The PDK used here is IHP SG13G2 with a modified .lib file: the timing, capacitance and power values were changed, while the .lef, .gds and wire RC files are unchanged. All results below are for the modified .lib, and differ from what the original PDK gives.

==> src/rtl/prog_sequencer.sv <==
// Program FIFO and step-clock generator for the 10-bit processor.
// Define PROG_SEQ_LOOP_EN to recycle popped words so the program repeats.
module prog_sequencer #(
    parameter int unsigned DEPTH    = 16,
    parameter int unsigned STEP_DIV = 5_000_000,
    parameter int unsigned PULSE_W  = 4
) (
    input  logic                       CLK50M,
    input  logic                       RSTn,
    input  logic [9:0]                 SW,
    input  logic                       load,
    input  logic                       step,
    input  logic                       run,
    input  logic                       done,
    output logic [9:0]                 D,
    output logic                       CLK_STEP,
    output logic [$clog2(DEPTH+1)-1:0] count,
    output logic                       full,
    output logic                       empty,
    output logic                       halt,
    output logic                       ovf
);

    localparam int unsigned PTR_W = $clog2(DEPTH);
    localparam int unsigned CNT_W = $clog2(DEPTH + 1);
    localparam int unsigned DIV_W = $clog2(STEP_DIV + 1);
    localparam int unsigned PW_W  = $clog2(PULSE_W + 1);

    localparam logic [CNT_W-1:0] CNT_DEPTH = CNT_W'(DEPTH);
    localparam logic [DIV_W-1:0] DIV_LAST  = DIV_W'(STEP_DIV - 1);
    localparam logic [PW_W-1:0]  PW_LAST   = PW_W'(PULSE_W - 1);

    typedef enum logic [1:0] {
        S_IDLE,
        S_RUN,
        S_PULSE,
        S_HALT
    } state_e;

    logic [2:0]       load_sync_q, step_sync_q, done_sync_q;
    logic             load_ev, step_ev, done_ev;

    logic [9:0]       mem_q [DEPTH];
    logic [PTR_W-1:0] rd_ptr_q, rd_ptr_d;
    logic [PTR_W-1:0] wr_ptr_q, wr_ptr_d;
    logic [CNT_W-1:0] count_q, count_d;
    logic             full_q, full_d;
    logic             empty_q, empty_d;
    logic             ovf_q, ovf_d;
    logic             push, pop, drain;

    state_e           state_q, ret_q;
    logic [DIV_W-1:0] div_q;
    logic [PW_W-1:0]  pw_q;
    logic             clk_step_q;
    logic             halt_q;

    // Bits [1:0] synchronize; bit 2 holds the previous synchronized level.
    always_ff @(posedge CLK50M or negedge RSTn) begin
        if (!RSTn) begin
            load_sync_q <= '0;
            step_sync_q <= '0;
            done_sync_q <= '0;
        end else begin
            load_sync_q <= {load_sync_q[1:0], load};
            step_sync_q <= {step_sync_q[1:0], step};
            done_sync_q <= {done_sync_q[1:0], done};
        end
    end

    assign load_ev = load_sync_q[1] & ~load_sync_q[2];
    assign step_ev = step_sync_q[1] & ~step_sync_q[2];
    assign done_ev = done_sync_q[1] & ~done_sync_q[2];

    always_comb begin
        push     = load_ev && !full_q;
        pop      = done_ev && !empty_q;
        rd_ptr_d = rd_ptr_q + PTR_W'(pop);
        count_d  = count_q;
        drain    = 1'b0;
`ifdef PROG_SEQ_LOOP_EN
        wr_ptr_d = wr_ptr_q + PTR_W'(push) + PTR_W'(pop);
        if (push) begin
            count_d = count_q + CNT_W'(1);
        end
`else
        wr_ptr_d = wr_ptr_q + PTR_W'(push);
        if (push && !pop) begin
            count_d = count_q + CNT_W'(1);
        end else if (pop && !push) begin
            count_d = count_q - CNT_W'(1);
        end
        drain = pop && !push && (count_q == CNT_W'(1));
`endif
        full_d  = (count_d == CNT_DEPTH);
        empty_d = (count_d == '0);
        ovf_d   = ovf_q | (load_ev & full_q);
    end

    always_ff @(posedge CLK50M or negedge RSTn) begin
        if (!RSTn) begin
            rd_ptr_q <= '0;
            wr_ptr_q <= '0;
            count_q  <= '0;
            full_q   <= 1'b0;
            empty_q  <= 1'b1;
            ovf_q    <= 1'b0;
        end else begin
            rd_ptr_q <= rd_ptr_d;
            wr_ptr_q <= wr_ptr_d;
            count_q  <= count_d;
            full_q   <= full_d;
            empty_q  <= empty_d;
            ovf_q    <= ovf_d;
        end
    end

`ifdef PROG_SEQ_LOOP_EN
    logic [PTR_W-1:0] wr_nxt;
    assign wr_nxt = wr_ptr_q + PTR_W'(1);

    // On a simultaneous load, the recycled word lands first and the new word right after it.
    always_ff @(posedge CLK50M) begin
        if (pop) begin
            mem_q[wr_ptr_q] <= mem_q[rd_ptr_q];
            if (push) begin
                mem_q[wr_nxt] <= SW;
            end
        end else if (push) begin
            mem_q[wr_ptr_q] <= SW;
        end
    end
`else
    always_ff @(posedge CLK50M) begin
        if (push) begin
            mem_q[wr_ptr_q] <= SW;
        end
    end
`endif

    always_comb begin
        D = empty_q ? '0 : mem_q[rd_ptr_q];
    end

    always_ff @(posedge CLK50M or negedge RSTn) begin
        if (!RSTn) begin
            state_q    <= S_IDLE;
            ret_q      <= S_IDLE;
            div_q      <= '0;
            pw_q       <= '0;
            clk_step_q <= 1'b0;
            halt_q     <= 1'b0;
        end else begin
            case (state_q)
                S_IDLE: begin
                    if (step_ev) begin
                        state_q    <= S_PULSE;
                        ret_q      <= S_IDLE;
                        pw_q       <= '0;
                        clk_step_q <= 1'b1;
                    end else if (run && !empty_q) begin
                        state_q <= S_RUN;
                        div_q   <= '0;
`ifdef PROG_SEQ_LOOP_EN
                    end else if (run) begin
                        state_q <= S_HALT;
                        halt_q  <= 1'b1;
`endif
                    end
                end
                S_RUN: begin
                    if (!run) begin
                        state_q <= S_IDLE;
                    end else if (drain) begin
                        state_q <= S_HALT;
                        halt_q  <= 1'b1;
                    end else if (div_q == DIV_LAST) begin
                        state_q    <= S_PULSE;
                        ret_q      <= S_RUN;
                        pw_q       <= '0;
                        div_q      <= '0;
                        clk_step_q <= 1'b1;
                    end else begin
                        div_q <= div_q + DIV_W'(1);
                    end
                end
                S_PULSE: begin
                    if (pw_q == PW_LAST) begin
                        clk_step_q <= 1'b0;
                        div_q      <= '0;
                        state_q    <= (ret_q == S_RUN && run) ? S_RUN : S_IDLE;
                    end else begin
                        pw_q <= pw_q + PW_W'(1);
                    end
                end
                S_HALT: begin
                    if (!run) begin
                        state_q <= S_IDLE;
                        halt_q  <= 1'b0;
                    end
                end
                default: begin
                    state_q <= S_IDLE;
                end
            endcase
        end
    end

    assign CLK_STEP = clk_step_q;
    assign count    = count_q;
    assign full     = full_q;
    assign empty    = empty_q;
    assign halt     = halt_q;
    assign ovf      = ovf_q;

endmodule

==> config.mk <==
export PLATFORM = ihp-sg13g2
export DESIGN_NAME = prog_sequencer
export DESIGN_NICKNAME = d
export VERILOG_FILES = /design/src/rtl/prog_sequencer.sv
export SDC_FILE = /design/constraint.sdc
export NUM_CORES = 1
export LEC_CHECK = 0
export BUFFER_PORTS_ARGS = -buffer_cell sg13g2_buf_2
export CAP_MARGIN = 20
export CORE_AREA = 35 35 236 199
export DETAILED_ROUTE_END_ITERATION = 12
export DIE_AREA = 0 0 271 234
export LIB_FILES = /design/modified/sg13g2_stdcell_typ_1p20V_25C.lib
export PLACE_DENSITY = 0.8
export SETUP_SLACK_MARGIN = 0.5
export SLEW_MARGIN = 20
export SYNTH_ARGS = -nofsm -noshare
export SYNTH_HDL_FRONTEND = slang
export SYNTH_SLANG_ARGS = --single-unit
==> constraint.sdc <==
create_clock -name CLK50M -period 2.5 [get_ports CLK50M]
set_input_delay 0.5 -clock CLK50M [delete_from_list [all_inputs] [get_ports CLK50M]]
set_output_delay 0.5 -clock CLK50M [all_outputs]
set_load 0.02 [all_outputs]
==> ihp-sg13g2_excerpts/config.mk <==
# Excerpt of ihp-sg13g2/config.mk
# A value set with ?= is a default, which the design's own settings replace.
export DONT_USE_CELLS += \
sg13g2_lgcp_1 \
sg13g2_sighold \
sg13g2_slgcp_1 \
sg13g2_dfrbp_2
export IO_PLACER_V ?= Metal2
export IO_PLACER_H ?= Metal3
export MIN_ROUTING_LAYER    ?= Metal2
export MAX_ROUTING_LAYER    ?= Metal5
==> ihp-sg13g2_excerpts/tech.lef <==
# Excerpt of ihp-sg13g2/lef/sg13g2_tech.lef
LAYER Metal1
  TYPE ROUTING ;
  DIRECTION HORIZONTAL ;
  PITCH 0.42 ;
  WIDTH 0.16 ;
END Metal1
LAYER Metal2
  TYPE ROUTING ;
  DIRECTION VERTICAL ;
  PITCH 0.48 ;
  WIDTH 0.20 ;
END Metal2
LAYER Metal3
  TYPE ROUTING ;
  DIRECTION HORIZONTAL ;
  PITCH 0.42 ;
  WIDTH 0.20 ;
END Metal3
LAYER Metal4
  TYPE ROUTING ;
  DIRECTION VERTICAL ;
  PITCH 0.48 ;
  WIDTH 0.20 ;
END Metal4
LAYER Metal5
  TYPE ROUTING ;
  DIRECTION HORIZONTAL ;
  PITCH 0.42 ;
  WIDTH 0.20 ;
END Metal5
# Excerpt of ihp-sg13g2/lef/sg13g2_stdcell.lef
SITE CoreSite
  CLASS CORE ;
  SIZE 0.48 BY 3.78 ;
END CoreSite
==> ihp-sg13g2_excerpts/setRC.tcl <==
# Excerpt of ihp-sg13g2/setRC.tcl
# Resistance in kohm and capacitance in pF, per um of wire. Final timing uses extracted values instead.
set_layer_rc -layer Metal2 -resistance 2.53519E-03 -capacitance 1.69121E-04
set_layer_rc -layer Metal3 -resistance 1.54329E-03 -capacitance 1.82832E-04
set_layer_rc -layer Metal4 -resistance 6.31424E-04 -capacitance 1.66454E-04
set_layer_rc -layer Metal5 -resistance 6.84051E-04 -capacitance 8.57431E-05
set_wire_rc -signal -resistance 2.07259E-03 -capacitance 1.73072E-04
set_wire_rc -clock -resistance 2.48603E-03 -capacitance 1.44812E-04
==> ihp-sg13g2_excerpts/modified/cells.lib <==
/* modified .lib: these are not the original PDK's values */
/* An excerpt, not the whole library; the values are the modified ones that the flow read. It holds,
   for a selection of cell families, the type with the most total area after synthesis of run 1.
   Some cells of the worst setup path after layout of run 1 are included. Some of that path's arcs
   have their delay table, with only the index points near the path's slews and loads. The other
   tables are samples, cut to their first index points. Other cells, attributes and tables are
   omitted. */
/* /design/modified/sg13g2_stdcell_typ_1p20V_25C.lib (modified) */
library (sg13g2_stdcell_typ_1p20V_25C) {
  delay_model : table_lookup;
  capacitive_load_unit (1,pf);
  leakage_power_unit : "1pW";
  time_unit : "1ns";
  voltage_unit : "1V";
  nom_voltage : 1.2;
  power_lut_template (POWER_7x7ds1) {
    variable_1 : input_transition_time;
    variable_2 : total_output_net_capacitance;
  }
  lu_table_template (TIMING_DELAY_7x7ds1) {
    variable_1 : input_net_transition;
    variable_2 : total_output_net_capacitance;
  }
  power_lut_template (passive_POWER_7x1ds1) {
    variable_1 : input_transition_time;
  }
  cell (sg13g2_a22oi_1) {
    area : 10.8486;
    cell_leakage_power : 118.035;
    pin (Y) {
      direction : "output";
      function : "!((A1*A2)+(B1*B2))";
      max_capacitance : 0.3;
      timing () {
        related_pin : "A1";
        timing_sense : negative_unate;
        timing_type : combinational;
        cell_rise (TIMING_DELAY_7x7ds1) {
          index_1 ("0.0186, 0.0966, 0.174");
          index_2 ("0.001, 0.0234");
          values ( \
            "0.0465048, 0.159573", \
            "0.0705441, 0.188216", \
            "0.0848394, 0.212058" \
          );
        }
      }
    }
    pin (A1) {
      direction : "input";
      capacitance : 0.002576;
    }
    pin (A2) {
      direction : "input";
      capacitance : 0.00256942;
    }
    pin (B1) {
      direction : "input";
      capacitance : 0.00252143;
    }
    pin (B2) {
      direction : "input";
      capacitance : 0.00250277;
    }
  }
  cell (sg13g2_and2_1) {
    area : 9.072;
    cell_leakage_power : 101.831;
    pin (X) {
      direction : "output";
      function : "(A*B)";
      max_capacitance : 0.3;
      timing () {
        related_pin : "B";
        timing_sense : positive_unate;
        timing_type : combinational;
        cell_fall (TIMING_DELAY_7x7ds1) {
          index_1 ("0.0186, 0.0966");
          index_2 ("0.001, 0.0234, 0.039");
          values ( \
            "0.0731193, 0.140378, 0.182091", \
            "0.115865, 0.18447, 0.226355" \
          );
        }
      }
    }
    pin (A) {
      direction : "input";
      capacitance : 0.0022883;
    }
    pin (B) {
      direction : "input";
      capacitance : 0.00228251;
    }
  }
  cell (sg13g2_buf_1) {
    area : 7.2576;
    cell_leakage_power : 134.587;
    pin (X) {
      direction : "output";
      function : "A";
      max_capacitance : 0.3;
      timing () {
        related_pin : "A";
        timing_sense : positive_unate;
        timing_type : combinational;
        cell_rise (TIMING_DELAY_7x7ds1) {
          index_1 ("0.0186, 0.0966, 0.174, 0.3294");
          index_2 ("0.039, 0.0648, 0.108, 0.18");
          values ( \
            "0.104868, 0.152341, 0.23164, 0.363804", \
            "0.127298, 0.174695, 0.254116, 0.386216", \
            "0.141466, 0.188944, 0.268258, 0.400559", \
            "0.162483, 0.209746, 0.288967, 0.421139" \
          );
        }
      }
      internal_power () {
        related_pin : "A";
        rise_power (POWER_7x7ds1) {
          index_1 ("0.0186, 0.0966, 0.174");
          index_2 ("0.001, 0.0234, 0.039");
          values ( \
            "0.00634301, 0.00679811, 0.00678642", \
            "0.00604179, 0.00641481, 0.00650006", \
            "0.00608395, 0.0063576, 0.00636717" \
          );
        }
      }
    }
    pin (A) {
      direction : "input";
      capacitance : 0.00192388;
    }
  }
  cell (sg13g2_buf_2) {
    area : 9.072;
    pin (X) {
      direction : "output";
      function : "A";
      max_capacitance : 0.6;
      timing () {
        related_pin : "A";
        timing_sense : positive_unate;
        timing_type : combinational;
        cell_fall (TIMING_DELAY_7x7ds1) {
          index_1 ("0.0186, 0.0966");
          index_2 ("0.001, 0.0468");
          values ( \
            "0.0402915, 0.0808949", \
            "0.0642369, 0.105698" \
          );
        }
      }
    }
    pin (A) {
      direction : "input";
      capacitance : 0.00222637;
    }
  }
  cell (sg13g2_dfrbpq_1) {
    area : 48.9888;
    cell_leakage_power : 530.937;
    pin (Q) {
      direction : "output";
      function : "IQ";
      max_capacitance : 0.3;
      timing () {
        related_pin : "CLK";
        timing_sense : non_unate;
        timing_type : rising_edge;
        cell_rise (TIMING_DELAY_7x7ds1) {
          index_1 ("0.0186, 0.0966, 0.174");
          index_2 ("0.039, 0.0648, 0.108");
          values ( \
            "0.2066, 0.262659, 0.355902", \
            "0.236445, 0.292224, 0.385528", \
            "0.256363, 0.312134, 0.40541" \
          );
        }
      }
    }
    pin (CLK) {
      direction : "input";
      capacitance : 0.00207726;
      internal_power () {
        rise_power (passive_POWER_7x1ds1) {
          index_1 ("0.0186, 0.0966, 0.174");
          values ( \
            "0.0154655, 0.0149247, 0.0149617" \
          );
        }
      }
    }
    pin (D) {
      direction : "input";
      capacitance : 0.00106471;
    }
    pin (RESET_B) {
      direction : "input";
      capacitance : 0.00381499;
    }
    ff (IQ,IQN) {
      clear : "RESET_B'";
      clocked_on : "CLK";
      next_state : "D";
    }
  }
  cell (sg13g2_inv_1) {
    area : 5.4432;
    cell_leakage_power : 65.5233;
    pin (Y) {
      direction : "output";
      function : "!(A)";
      max_capacitance : 0.3;
      timing () {
        related_pin : "A";
        timing_sense : negative_unate;
        timing_type : combinational;
        cell_rise (TIMING_DELAY_7x7ds1) {
          index_1 ("0.0186, 0.0966, 0.174");
          index_2 ("0.001, 0.0234, 0.039");
          values ( \
            "0.0205647, 0.0848969, 0.128137", \
            "0.0398334, 0.127379, 0.172342", \
            "0.0494593, 0.16103, 0.211237" \
          );
        }
      }
    }
    pin (A) {
      direction : "input";
      capacitance : 0.00278143;
    }
  }
  cell (sg13g2_mux2_1) {
    area : 18.144;
    cell_leakage_power : 337.484;
    pin (X) {
      direction : "output";
      function : "(!S*A0)+(S*A1)";
      max_capacitance : 0.3;
      internal_power () {
        related_pin : "S";
        rise_power (POWER_7x7ds1) {
          index_1 ("0.0186, 0.0966");
          index_2 ("0.001, 0.0234");
          values ( \
            "0.0111644, 0.0116326", \
            "0.0110521, 0.0114965" \
          );
        }
      }
    }
    pin (A0) {
      direction : "input";
      capacitance : 0.00275274;
    }
    pin (A1) {
      direction : "input";
      capacitance : 0.00285576;
    }
    pin (S) {
      direction : "input";
      capacitance : 0.00499981;
    }
  }
  cell (sg13g2_mux4_1) {
    area : 38.1024;
    pin (X) {
      direction : "output";
      function : "(A0*(!S0*!S1))+(A1*(S0*!S1))+(A2*(!S0*S1))+(A3*(S0*S1))";
      max_capacitance : 0.3;
      timing () {
        related_pin : "A3";
        timing_sense : positive_unate;
        timing_type : combinational;
        cell_fall (TIMING_DELAY_7x7ds1) {
          index_1 ("0.0186, 0.0966, 0.174");
          index_2 ("0.001, 0.0234");
          values ( \
            "0.147616, 0.217228", \
            "0.173916, 0.243408", \
            "0.195346, 0.265307" \
          );
        }
      }
    }
    pin (A0) {
      direction : "input";
      capacitance : 0.00275458;
    }
    pin (A1) {
      direction : "input";
      capacitance : 0.00273214;
    }
    pin (A2) {
      direction : "input";
      capacitance : 0.00275324;
    }
    pin (A3) {
      direction : "input";
      capacitance : 0.00281438;
    }
    pin (S0) {
      direction : "input";
      capacitance : 0.00816629;
    }
    pin (S1) {
      direction : "input";
      capacitance : 0.00496787;
    }
  }
  cell (sg13g2_nand3_1) {
    area : 9.072;
    cell_leakage_power : 84.5693;
    pin (Y) {
      direction : "output";
      function : "!(A*B*C)";
      max_capacitance : 0.3;
      timing () {
        related_pin : "A";
        timing_sense : negative_unate;
        timing_type : combinational;
        cell_rise (TIMING_DELAY_7x7ds1) {
          index_1 ("0.0186, 0.0966, 0.174");
          index_2 ("0.001, 0.0234, 0.039");
          values ( \
            "0.0263872, 0.0920688, 0.136605", \
            "0.050773, 0.136339, 0.182307", \
            "0.0628738, 0.171519, 0.222784" \
          );
        }
      }
    }
    pin (A) {
      direction : "input";
      capacitance : 0.00210223;
    }
    pin (B) {
      direction : "input";
      capacitance : 0.00219693;
    }
    pin (C) {
      direction : "input";
      capacitance : 0.00217479;
    }
  }
  cell (sg13g2_nor2_1) {
    area : 7.2576;
    cell_leakage_power : 62.1926;
    pin (Y) {
      direction : "output";
      function : "!(A+B)";
      max_capacitance : 0.3;
      timing () {
        related_pin : "A";
        timing_sense : negative_unate;
        timing_type : combinational;
        cell_rise (TIMING_DELAY_7x7ds1) {
          index_1 ("0.0186, 0.0966, 0.174");
          index_2 ("0.001, 0.0234, 0.039");
          values ( \
            "0.0444648, 0.183292, 0.278458", \
            "0.0695472, 0.216282, 0.311768", \
            "0.0831761, 0.245068, 0.341772" \
          );
        }
      }
    }
    pin (A) {
      direction : "input";
      capacitance : 0.00231092;
    }
    pin (B) {
      direction : "input";
      capacitance : 0.00221849;
    }
  }
  cell (sg13g2_o21ai_1) {
    area : 9.072;
    cell_leakage_power : 138.038;
    pin (Y) {
      direction : "output";
      function : "!((A1+A2)*B1)";
      max_capacitance : 0.3;
      timing () {
        related_pin : "A1";
        timing_sense : negative_unate;
        timing_type : combinational;
        cell_rise (TIMING_DELAY_7x7ds1) {
          index_1 ("0.0186, 0.0966");
          index_2 ("0.001, 0.0234, 0.039");
          values ( \
            "0.0655047, 0.219154, 0.324364", \
            "0.0934413, 0.250911, 0.356399" \
          );
        }
      }
    }
    pin (A1) {
      direction : "input";
      capacitance : 0.00316926;
    }
    pin (A2) {
      direction : "input";
      capacitance : 0.00314016;
    }
    pin (B1) {
      direction : "input";
      capacitance : 0.00301705;
    }
  }
  cell (sg13g2_or4_1) {
    area : 14.5152;
    cell_leakage_power : 116.662;
    pin (X) {
      direction : "output";
      function : "(A+B+C+D)";
      max_capacitance : 0.3;
      timing () {
        related_pin : "A";
        timing_sense : positive_unate;
        timing_type : combinational;
        cell_rise (TIMING_DELAY_7x7ds1) {
          index_1 ("0.0186, 0.0966, 0.174");
          index_2 ("0.001, 0.0234");
          values ( \
            "0.0439075, 0.0891742", \
            "0.0719095, 0.117077", \
            "0.0912594, 0.137229" \
          );
        }
      }
    }
    pin (A) {
      direction : "input";
      capacitance : 0.00178562;
    }
    pin (B) {
      direction : "input";
      capacitance : 0.00172303;
    }
    pin (C) {
      direction : "input";
      capacitance : 0.00170043;
    }
    pin (D) {
      direction : "input";
      capacitance : 0.00164378;
    }
  }
  cell (sg13g2_tiehi) {
    area : 7.2576;
    cell_leakage_power : 52.2595;
    pin (L_HI) {
      direction : "output";
      function : "1";
    }
  }
  cell (sg13g2_xnor2_1) {
    area : 14.5152;
    cell_leakage_power : 181.133;
    pin (Y) {
      direction : "output";
      function : "!(A^B)";
      max_capacitance : 0.3;
      timing () {
        related_pin : "A";
        timing_sense : non_unate;
        timing_type : combinational;
        cell_rise (TIMING_DELAY_7x7ds1) {
          index_1 ("0.0186, 0.0966, 0.174");
          index_2 ("0.001, 0.0234, 0.039");
          values ( \
            "0.0353575, 0.12117, 0.179626", \
            "0.0532596, 0.142079, 0.200771", \
            "0.0643807, 0.160139, 0.219338" \
          );
        }
      }
    }
    pin (A) {
      direction : "input";
      capacitance : 0.00399147;
    }
    pin (B) {
      direction : "input";
      capacitance : 0.0036127;
    }
  }
}
(results with the modified .lib)
# Word level (Yosys, flattened, before mapping)
# Memory sizes are Yosys's and may differ from the RTL's.
# Index checks and enable logic that the tools add are counted.
classes:
  add_sub_neg: 6
  n_eq_ne: 20
  n_mux: 42
  bitwise_logic: 8
  n_reduce_logical: 22
ops:
  columns: ["operator", "count"]
  rows:
  - ["23-bit 2-to-1 mux", 6]
  - ["23-bit one-hot mux with 3 select lines", 1]
  - ["23-bit by 1-bit adder with 23-bit output, second input constant", 1]
  - ["23-bit equality test, second input constant", 1]
  - ["2-bit 2-to-1 mux", 11]
  - ["2-bit inequality test, second input constant", 10]
  - ["6-bit AND reduction", 3]
  - ["3-bit 2-to-1 mux", 5]
  - ["1-bit 2-to-1 mux", 11]
  - ["10-bit 2-to-1 mux", 1]
  - ["5-bit 2-to-1 mux", 2]
  - ["3-bit one-hot mux with 3 select lines", 1]
  - ["4-bit by 1-bit adder with 4-bit output", 2]
  - ["2-bit one-hot mux with 4 select lines", 1]
  - ["4-bit AND reduction", 2]
  - ["1-bit logical AND", 7]
  - ["5-bit by 1-bit adder with 5-bit output, second input constant", 1]
  - ["5-bit by 1-bit equality test with 1-bit output, second input constant", 1]
  - ["5-bit equality test, second input constant", 1]
  - ["5-bit zero test", 1]
  - ["5-bit AND reduction", 1]
  - ["5-bit by 1-bit subtractor with 5-bit output, second input constant", 1]
  - ["1-bit AND", 4]
  - ["2-bit by 1-bit equality test with 1-bit output, second input constant", 2]
  - ["other kinds (14)", 21]
totals:
  ff_bits: 57
  mem_bits_rw: 160
  input_bits: 16
  out_inout_bits: 20
  word_cells: 114
  mem_count: 1
mem_list:
  columns: ["name", "words", "width", "read_ports", "rd_clocked_by_memory_dff", "wr", "line_no", "rtl"]
  rows:
  - ["mem_q", 16, 10, 1, 0, 1, "43", "logic [9:0] mem_q [DEPTH];"]

# Depth between registers and ports, before layout
# Gate-level depths: netlist of run 1.
depth:
  word_depth: 9
  mapped_depth: 9
  depth_no_buf: 5

# Worst setup path after synthesis of run 1
# No wires, ideal clock.
synth_timing:
  path_kind: "register -> output"
  start: "reg rd_ptr_q[2]"
  end: "out D[1]"
  t_arrival_ns: 0.935
  required_time_ns: 2.000
  path_slack_ns: 1.065
  path_stages_with_launch: 6
  n_path_buf: 2
  path_cell_list: "dfrbpq_1 buf_1 buf_1 mux4_1 mux4_1 and2_1"
synth_between:
  elab_chain_len: 2
synth_lines:
  columns: ["item", "line_no", "rtl"]
  rows:
  - ["start, declared", "44", "logic [PTR_W-1:0] rd_ptr_q, rd_ptr_d;"]
  - ["start signal, assigned", "109", "rd_ptr_q <= rd_ptr_d;"]
  - ["memory read 16 x 10 bit", null, null]
  - ["10-bit 2-to-1 mux", "142", "D = empty_q ? '0 : mem_q[rd_ptr_q];"]
  - ["end, declared", "15", "output logic [9:0] D,"]
# Every way passes these cells.

# Worst setup path after layout of run 1
layout_timing:
  start: "reg rd_ptr_q[2]"
  end: "out D[3]"
# The elaborated chain is that of the path after synthesis.

# Cells and area after synthesis of run 1, for the excerpt's cell types
synth_cells_by_type:
  columns: ["cell_type", "count", "area_um2"]
  rows:
  - ["dfrbpq_1", 216, 10581.6]
  - ["mux2_1", 170, 3084.5]
  - ["mux4_1", 50, 1905.1]
  - ["buf_1", 48, 348.4]
  - ["buf_2", 31, 281.2]
  - ["nand3_1", 28, 254.0]
  - ["nor2_1", 33, 239.5]
  - ["and2_1", 26, 235.9]
  - ["o21ai_1", 24, 217.7]
  - ["inv_1", 25, 136.1]
  - ["xnor2_1", 7, 101.6]
  - ["a22oi_1", 9, 97.6]
  - ["or4_1", 4, 58.1]
  - ["tiehi", 1, 7.3]
  - ["other types (24)", 142, 1618.4]
  - ["total", 814, 19167.0]

# Slew, load and delay along the final worst setup path of run 1
# Loads are pin plus wire capacitance. Wire resistance can move a delay away from a plain table lookup.
layout_path_start:
  path_kind: "register -> output"
  launch_clk_at_ns: 0.1706
layout_path_arcs:
  columns: ["cell_type", "pins", "edges", "wire_delay_in_ns", "input_slew_ns", "load_cap_pF", "arc_delay_ns"]
  rows:
  - ["dfrbpq_1", "CLK -> Q", "rise -> rise", 0.0000, 0.0150, 0.0433, 0.2144]
  - ["buf_1", "A -> X", "rise -> rise", 0.0004, 0.1407, 0.0792, 0.2073]
  - ["buf_1", "A -> X", "rise -> rise", 0.0035, 0.2153, 0.0670, 0.1982]
  - ["mux4_1", "S0 -> X", "rise -> fall", 0.0008, 0.1826, 0.0074, 0.2451]
  - ["mux4_1", "A3 -> X", "fall -> fall", 0.0001, 0.0447, 0.0083, 0.1789]
  - ["and2_1", "B -> X", "fall -> fall", 0.0001, 0.0493, 0.0054, 0.1031]
  - ["buf_2", "A -> X", "fall -> fall", 0.0001, 0.0354, 0.0261, 0.0673]
layout_path_end:
  t_arrival_ns: 1.3905
  required_time_ns: 2.0000
  path_slack_ns: 0.6095

(results with the modified .lib)
==> results of run 1 <==
[routing by layer]
layer / up-vias / share of wire / track usage
Metal1: 3420 / - / -
Metal2: 2981 / 0.51 / 0.154
Metal3: 119 / 0.47 / 0.114
Metal4: 0 / 0.020 / 0.000201
Metal5: - / 0 / 0
[final cells by class]
cell class	count	area [µm²]	area share
clock buffer	33	1390	0.0638
inverter	25	136	0.00626
multi-input combinational	479	7540	0.346
sequential	216	10600	0.486
tie	160	1160	0.0534
timing repair buffer	122	951	0.0437
[cell families after synthesis]
group | count (synthesis) | share of synthesized area
multiplexers | 220 | 0.260
flip-flops | 216 | 0.552
AND/OR/NAND/NOR | 202 | 0.101
buffers and inverters | 118 | 0.0543
AO/OA/AOI/OAI | 47 | 0.0245
XOR/XNOR | 10 | 0.00757
other | 1 | 0.000379
[worst paths after layout]
check	cells after the start	end	slack, ns
setup reg to reg	6	mem_q[15][0]	0.69
max in group asynchronous	5	div_q[2]	1.56
hold / removal	0	step_sync_q[1]	0.15
min in group asynchronous	1	empty	0.48
setup / recovery	6	D[3]	0.61
hold reg to reg	0	step_sync_q[1]	0.15
[synth_stat cells (8+ instances only)]
cell,number,area [µm²]
dfrbpq_1,216,10600
a21oi_1,8,72.6
o21ai_1,24,218
nand2_1,22,160
a22oi_1,9,97.6
buf_8,8,189
mux4_1,50,1910
nand2b_1,10,90.7
nor2_1,33,240
buf_2,31,281
nand3_1,28,254
inv_1,25,136
and2_1,26,236
nor3_1,22,200
buf_1,48,348
nand4_1,15,163
mux2_1,170,3080
[power groups by stage]
| stage | combinational [mW] | clock (mW) | sequential [mW] |
|---|---|---|---|
| floorplan | 3.01 | 0 | 9.51 |
| global placement | 3.49 | 0 | 9.77 |
| detailed placement | 3.55 | 0 | 9.79 |
| CTS | 3.58 | 2.80 | 9.76 |
| global route | 3.80 | 2.91 | 9.86 |
| finish | 3.55 | 2.78 | 9.76 |
[stage by stage]
step / worst slack, ns / power (mW)
floorplan: 1.07 / 12.5
global placement: 0.789 / 13.3
detailed placement: 0.702 / 13.3
CTS: 0.585 / 16.1
global route: 0.484 / 16.6
finish: 0.610 / 16.1
[state kept, by name, summed over array words and instances, names as in the netlist]
name         flops
halt             1
rd_ptr_q         4
div_q           23
load_sync_q      3
full             1
wr_ptr_q         4
count            5
ret_q            1
state_q          2
pw_q             3
ovf              1
empty            1
mem_q          160
done_sync_q      3
CLK_STEP         1
step_sync_q      3
==> results.md, run 1 <==
* Status: completed
* Nets@finish at 1052
* Lkg Pwr at 764 nW
* Area grow syn2layout at 13.5%
* CP cell instances: buf_1, buf_1, mux4_1, mux4_1, and2_1, buf_2
* CTS tree: built
* Slew Limit Fails at 0
* Routed vias/inst at 6.30
* Max cap viols at 0
* Row count at 42
* CTS Buffer Depth at 3
* Post-CTS setup buffers at 0
* Net Sw Power at 2.59 mW
* Port bufs at 35
* Post_cts resized at 0
* Initial DRC count at 259
* Final-report setup violation count at 0
* Largest net degree at the start of global routing at 9
* Drt wl/cell at 31.2 µm
* CP Max Fanout at 8
* Worst slew pin tran at 0.535 ns
* Metal4 routed WL at 653 µm
* # IOs at 36
* Final core utilization at 0.683
* Die footprint at 0.0634 mm²
* Antenna diodes at 0
* Post-detail-place hpwl at 24200 µm
* Die width at 271 µm
* Switch share at 0.161
* CTS buffer count at 32
* Global route overflow at 0
* Final setup TNS at 0 ns
* Vias at 6520
* Clock skew at 0.00369 ns
* Internal power at 13.5 mW
* Slowest CP cell: mux4_1
* Largest stage delay, worst path at 0.25 ns
* Minimum clock period at 1.89 ns
* Minimum hold slack at 0.146 ns
* Tapcell Cnt at 0
* Commonest non-fill, non-tap cell in the layout: dfrbpq_1
* Main synth FF type: dfrbpq_1
* Power Dens Cells at 739 mW/mm²
* DRT Wirelength at 32300 µm
* Critical setup path kind: flip-flop to output pin
* DRC violations left at 0
* Critical Path Sink Type: output pin
* Metal2 Wirelength at 16500 µm
* Post-synthesis sequential area ratio at 0.552
* Mapped Cells at 814
* Pre-antenna DRT Iters at 4
* Worst setup path startpoint: rd_ptr_q[2]
* Count of different cell masters after synthesis at 38
* Crit path buf inv count at 3
* Final ANT Viol Nets at 0
* CP top delay family: buffers and inverters
* Worst VDD drop at 7.12 mV
* Worst Hold Class: flip-flop to flip-flop
* Final cell count without fillers at 1035
* Gate power share at 0.221
* Flop pwr share at 0.607
* Max-fanout violation count at 0
* Metal3 wire length at 15200 µm
* Initial core utilization at 0.602
* Die Y at 234 µm
* Post-DP Area at 0.0204 mm²
* Slew HR at 0.787
* Number of global-route vias before repair at 7033
* Synth Register Bits at 216
* Beginning of the worst hold path: step_sync_q[0]
* FILL cells at 1363
* Startpoint Class: flip-flop
* First-pass GRT wire length at 49700 µm
* Final Wtd Congestion at 0.491
* # hold bufs at CTS at 0
* Average size of a mapped cell at 23.5 µm²
* H-tree levels at 2
* Mapped Area at 0.0192 mm²
* FMAX at 529 MHz
* Synth Warn # at 1
* Root buf cell: buf_8
* Most frequent cells in the layout: dfrbpq_1, mux2_1, tiehi
* Antenna violations before repair at 0
* R2r startpoint: load_sync_q[1]
* Fin crit share at 0.756
* GRT Total Usage at 0.0660
* Total core area at 0.0319 mm²
* Final hold vios at 0
* Data arrival time of the critical path at 1.39 ns
* Placed Cells at 1002
* CP Data Required Time at 2.00 ns
* RSZ-0062 raised after global routing: true
* Share of cells above drive strength 1 at 0.0792
* Reg clk slew, reported paths at 0.02 ns
* Final Instance Area at 0.0218 mm²
* CTS sink count at 216
* Worst-Skew Late Latency at 0.17 ns
* Clock power frac at 0.173
Note: power is estimated with default switching activity, not from simulation.
==> run 2, diff against run 1 <==
Settings changed: CORE_AREA 35 35 236 199 to 35 35 245 206, DIE_AREA 0 0 271 234 to 0 0 280 241, PLACE_DENSITY 0.8 to 0.78.
Clock period 2.5 ns to 1.65 ns, I/O delays scaled along.
(results with the modified .lib)
==> results.md, run 2 (synthesis gave the netlist of run 1 again) <==
* Worst VDD drop at 11.9 mV
* Root buf cell: buf_8
* Lkg Pwr at 899 nW
* Global route overflow at 0
* Critical Path Sink Type: output pin
* Final Wtd Congestion at 0.481
* # hold bufs at CTS at 0
* Worst Hold Class: flip-flop to flip-flop
* Data arrival time of the critical path at 1.03 ns
* CP Data Required Time at 1.32 ns
* Final cell count without fillers at 1097
* Max-fanout violation count at 0
* # IOs at 36
* Setup ws final at 0.288 ns
* Worst Reg-to-Reg Cells at 10
* Slew Limit Fails at 0
* Tapcell Cnt at 0
* Worst slew pin tran at 0.210 ns
* Capturing point of the worst reg2reg path: mem_q[7][4]
* Critical setup path kind: flip-flop to output pin
* FILL cells at 1559
* R2r setup slk at 0.52 ns
* Number of global-route vias before repair at 7152
* Pre-antenna DRT Iters at 4
* GRT Total Usage at 0.0649
* CTS buffer count at 32
* FMAX at 734 MHz
* Startpoint Class: flip-flop
* Antenna violations before repair at 0
* Reg clk slew, reported paths at 0.02 ns
* CTS Buffer Depth at 3
* Post-DP Area at 0.0205 mm²
* DRC violations left at 0
* Power Dens Cells at 1100 mW/mm²
* CP Max Fanout at 7
* Die footprint at 0.0675 mm²
* Final-report setup violation count at 0
* RSZ-0062 raised after global routing: true
* First-pass GRT wire length at 51200 µm
* CP Capture Point: D[1]
* Most frequent cells in the layout: dfrbpq_1, mux2_1, tiehi
* Max cap viols at 0
* Post-detail-place hpwl at 24600 µm
* Die Y at 241 µm
* Minimum clock period at 1.36 ns
* Placed Cells at 1016
* Initial DRC count at 294
* Routed vias/inst at 6.22
* Reg with most FFs: mem_q
* DRT Wirelength at 34400 µm
* Setup WS pre-CTS at 0.260 ns
* Initial core utilization at 0.549
* Slew HR at 0.916
* Port bufs at 35
* Vias at 6824
* Antenna diodes at 0
* Clock skew at 0.00621 ns
* Worst-Skew Late Latency at 0.18 ns
* Final hold vios at 0
* Final Power at 25.0 mW
* R2r startpoint: load_sync_q[1]
* Final ANT Viol Nets at 0
* Hold path depth at 0
* Die width at 280 µm
* Commonest non-fill, non-tap cell in the layout: dfrbpq_1
* Drt wl/cell at 31.4 µm
* Final setup TNS at 0 ns
* CTS tree: built
* Worst setup path startpoint: rd_ptr_q[2]
* Multi-input gate area at 0.00769 mm²
* Final Instance Area at 0.0228 mm²
* Nets@finish at 1114
* Row count at 44
* FF+latch area at 0.0106 mm²
* Largest net degree at the start of global routing at 9
* Status: completed
* Fin crit share at 0.825
* CTS sink count at 216
* Area grow syn2layout at 19.0%
* Total core area at 0.0349 mm²
* Max reg flops at 160
* H-tree levels at 2
* Share of cells above drive strength 1 at 0.163
[run 2: changes by cell type in the layout (fill, tap and decap cells not counted), moves of 7 or more]
| cell | previous run | this run |
|---|---|---|
| buf_2 | 36 | 72 |
| nor3_1 | 22 | 15 |
| nor2_1 | 33 | 22 |
| nor2_2 | 1 | 12 |
| buf_4 | 0 | 17 |
| nor3_2 | 5 | 12 |
[run 2: per-layer routing]
layer / track usage / vias up / routed length, µm
Metal1: - / 3533 / -
Metal2: 0.153 / 3155 / 17800
Metal3: 0.110 / 136 / 15800
Metal4: 0.000189 / 0 / 828
Metal5: 0 / - / 0
[run 2: worst max-delay path, cell delays in order, from the launching register on]
cell      delay [ns]
dfrbpq_2        0.18
buf_8           0.06
buf_16          0.05
mux4_1          0.20
mux4_1          0.20
and2_1          0.10
buf_2           0.07
[run 2: worst min-delay path by stage]
stage / start / slack (ns) / to
after floorplan: done_sync_q[0] / 0.14 / done_sync_q[1]
after CTS: step_sync_q[0] / 0.15 / step_sync_q[1]
after detailed placement: step_sync_q[0] / 0.15 / step_sync_q[1]
after global routing: step_sync_q[0] / 0.15 / step_sync_q[1]
after global placement: step_sync_q[0] / 0.15 / step_sync_q[1]
final: step_sync_q[0] / 0.15 / step_sync_q[1]
[run 2: what timing repair did]
item	CTS	global route
endpoints found under the setup margin	192	198
pin swaps	10	15
setup buffers	23	25
gates cloned	0	0
gates resized for setup	65	51
[run 2: cell type report]
type | count | share of cell area
flip-flops and latches | 216 | 0.464
multi-input cells | 479 | 0.337
repair buffers | 184 | 0.0807
clock buffers | 33 | 0.0609
tie cells | 160 | 0.0509
inverters | 25 | 0.00605
[run 2: power breakdown]
| group | switching [mW] | internal (mW) | total [mW] |
|---|---|---|---|
| combinational | 2.00 | 3.99 | 5.99 |
| clock | 1.25 | 2.98 | 4.23 |
| sequential | 0.877 | 13.9 | 14.8 |
| total | 4.12 | 20.9 | 25.0 |
[run 2: through the flow]
step                utilization  hold slack (ns)
floorplan                     -            0.141
global placement          0.587            0.146
detailed placement        0.587            0.146
CTS                       0.641            0.149
global route              0.654            0.149
finish                    0.654            0.148
==> run 3, diff against run 2 <==
Settings changed: ABC_AREA set to 1, CORE_AREA 35 35 245 206 to 35 35 243 204, DIE_AREA 0 0 280 241 to 0 0 278 239, PLACE_DENSITY 0.78 to 0.77.
Clock period 1.65 ns to 1.1 ns, I/O delays scaled along.
(results with the modified .lib)
==> results.md, run 3 <==
* Worst-Skew Late Latency at 0.18 ns
* Tapcell Cnt at 0
* GRT Total Usage at 0.0770
* H-tree levels at 2
* Data arrival time of the critical path at 1.11 ns
* RSZ-0062 raised after global routing: true
* Setup ws final at -0.227 ns
* Max-fanout violation count at 0
* Critical Path Sink Type: output pin
* Main synth FF type: dfrbpq_1
* Post-synthesis sequential area ratio at 0.567
* CTS Buffer Depth at 3
* Initial DRC count at 973
* Share of cells above drive strength 1 at 0.300
* Average size of a mapped cell at 15.7 µm²
* Nets@finish at 1689
* Max reg flops at 160
* Synth cell count leaders: o21ai_1, dfrbpq_1, nand2_1
* Mapped Cells at 1188
* Most frequent cell after synthesis: o21ai_1
* Mapped Area at 0.0187 mm²
* Largest cells by area after synthesis: dfrbpq_1, o21ai_1, nand2_1, a21oi_1, buf_1
* Port bufs at 35
* # hold bufs at CTS at 0
* FMAX at 754 MHz
* Root buf cell: buf_8
* Worst slew pin tran at 0.210 ns
* Worst VDD drop at 36.1 mV
* Synth Register Bits at 216
* Final ANT Viol Nets at 0
* Count of different cell masters after synthesis at 26
* Yosys top cell area share at 0.567
* Commonest non-fill, non-tap cell in the layout: o21ai_1
* Number of global-route vias before repair at 9565
* Lkg Pwr at 742 nW
* Routed vias/inst at 6.43
* Final hold vios at 0
* Pre-antenna DRT Iters at 5
* Area grow syn2layout at 43.2%
* Most frequent cells in the layout: o21ai_1, dfrbpq_1, buf_1
* Antenna diodes at 0
* Post-detail-place hpwl at 27800 µm
* Global route overflow at 0
* CTS tree: built
* Reg clk slew, reported paths at 0.02 ns
* Drt wl/cell at 30.4 µm
* CP Data Required Time at 0.88 ns
* Power Dens Cells at 1590 mW/mm²
* Synth Warn # at 1
* Worst Reg-to-Reg Cells at 13
* CP Max Fanout at 8
* Vias at 10700
* Dominant cell type by area after synthesis: dfrbpq_1
* Hold path depth at 1
* DRT Wirelength at 50900 µm
* Metal3 wire length at 20100 µm
* Fin crit share at 1.21
* First-pass GRT wire length at 62200 µm
* Die Y at 239 µm
* R2r setup slk at -0.16 ns
* Status: finished, violations left
* Die width at 278 µm
* Initial core utilization at 0.553
* Total core area at 0.0338 mm²
* Startpoint Class: flip-flop
* CTS sink count at 216
* Minimum clock period at 1.33 ns
* Largest net degree at the start of global routing at 9
* Metal4 routed WL at 5300 µm
* # IOs at 36
* Slew Limit Fails at 0
* Reg with most FFs: mem_q
* Final-report setup violation count at 40
* Final Wtd Congestion at 0.497
* CTS buffer count at 32
* Final Power at 42.4 mW
* Clock skew at 0.00881 ns
* Worst Hold Class: input pin to flip-flop
* Die footprint at 0.0664 mm²
* Failing checks: setup timing
* Slew HR at 0.916
* DRC violations left at 0
* Critical setup path kind: flip-flop to output pin
* Max cap viols at 0
* Metal2 Wirelength at 25000 µm
* Row count at 43
* Final setup TNS at -4.51 ns
* Antenna violations before repair at 0
==> run 3: changes by cell type after synthesis, moves of 44 or more <==
cell	delta
o21ai_1	+203
nand2b_1	+45
buf_1	+44
nand2_1	+153
nor2_1	+54
mux2_1	-156
a21oi_1	+101
mux4_1	-50
inv_1	+69
==> run 3: report_power, final <==
part	switching [mW]	internal, mW
clock	2.01	4.47
sequential	1.23	20.8
combinational	6.83	7.07
total	10.1	32.3
==> run 3: timing repair <==
action                                  CTS  global route
hold endpoints to repair                  0             0
pin swaps                                65            82
endpoints found under the setup margin  224           225
gates resized for setup                 203           258
setup buffers                            97            55
==> run 3: worst max-delay path, stage by stage (launching register included) <==
cell      delay [ns]
dfrbpq_2        0.18
inv_8           0.06
buf_8           0.06
buf_2           0.06
o21ai_1         0.11
a21oi_1         0.09
o21ai_1         0.08
nand3_1         0.13
a21oi_2         0.10
buf_8           0.06
==> run 3: through the flow <==
stage | util | instance area [µm²] | instances | worst slack, ns | hold WS (ns)
after floorplan | - | 20800 | 1347 | -0.0500 | 0.141
after global placement | 0.631 | 21300 | 1487 | -0.125 | 0.142
after detailed placement | 0.631 | 21300 | 1487 | -0.154 | 0.142
after CTS | 0.726 | 24500 | 1617 | -0.154 | 0.0897
after global routing | 0.792 | 26700 | 1672 | -0.282 | 0.0793
final | 0.792 | 26700 | 1672 | -0.227 | 0.100
==> run 3: routing by layer <==
metal	vias up	share of wire	global-route usage
Metal5	-	0.0075	0
Metal1	4913	-	-
Metal4	43	0.10	0.00260
Metal2	5019	0.49	0.183
Metal3	773	0.40	0.127
==> run 3: cell families (layout without fill, tap and decap cells) <==
group                  count (synthesis)  count (layout)  synth area share
multiplexers                          14              14            0.0136
flip-flops                           216             216             0.567
XOR/XNOR                              12              12           0.00933
AO/OA/AOI/OAI                        338             338             0.164
AND/OR/NAND/NOR                      418             418             0.181
other                                  1             160          0.000389
buffers and inverters                189             514            0.0646
==> run 3: worst paths after layout <==
path	start	to
worst min register to register	load_sync_q[0]	load_sync_q[1]
max in group asynchronous	RSTn	div_q[10]
worst max register to register	div_q[1]	CLK_STEP
worst max-delay path	rd_ptr_q[2]	D[5]
worst min-delay path	step	step_sync_q[0]
min in group asynchronous	RSTn	count[4]
==> run 3: area by class of cell <==
| cell class | count | area (µm²) |
|---|---|---|
| multi-input cells | 782 | 7850 |
| inverters | 94 | 593 |
| tie cells | 160 | 1160 |
| repair buffers | 387 | 5150 |
| fillers | 1069 | 7040 |
| clock buffers | 33 | 1390 |
| flip-flops and latches | 216 | 10600 |
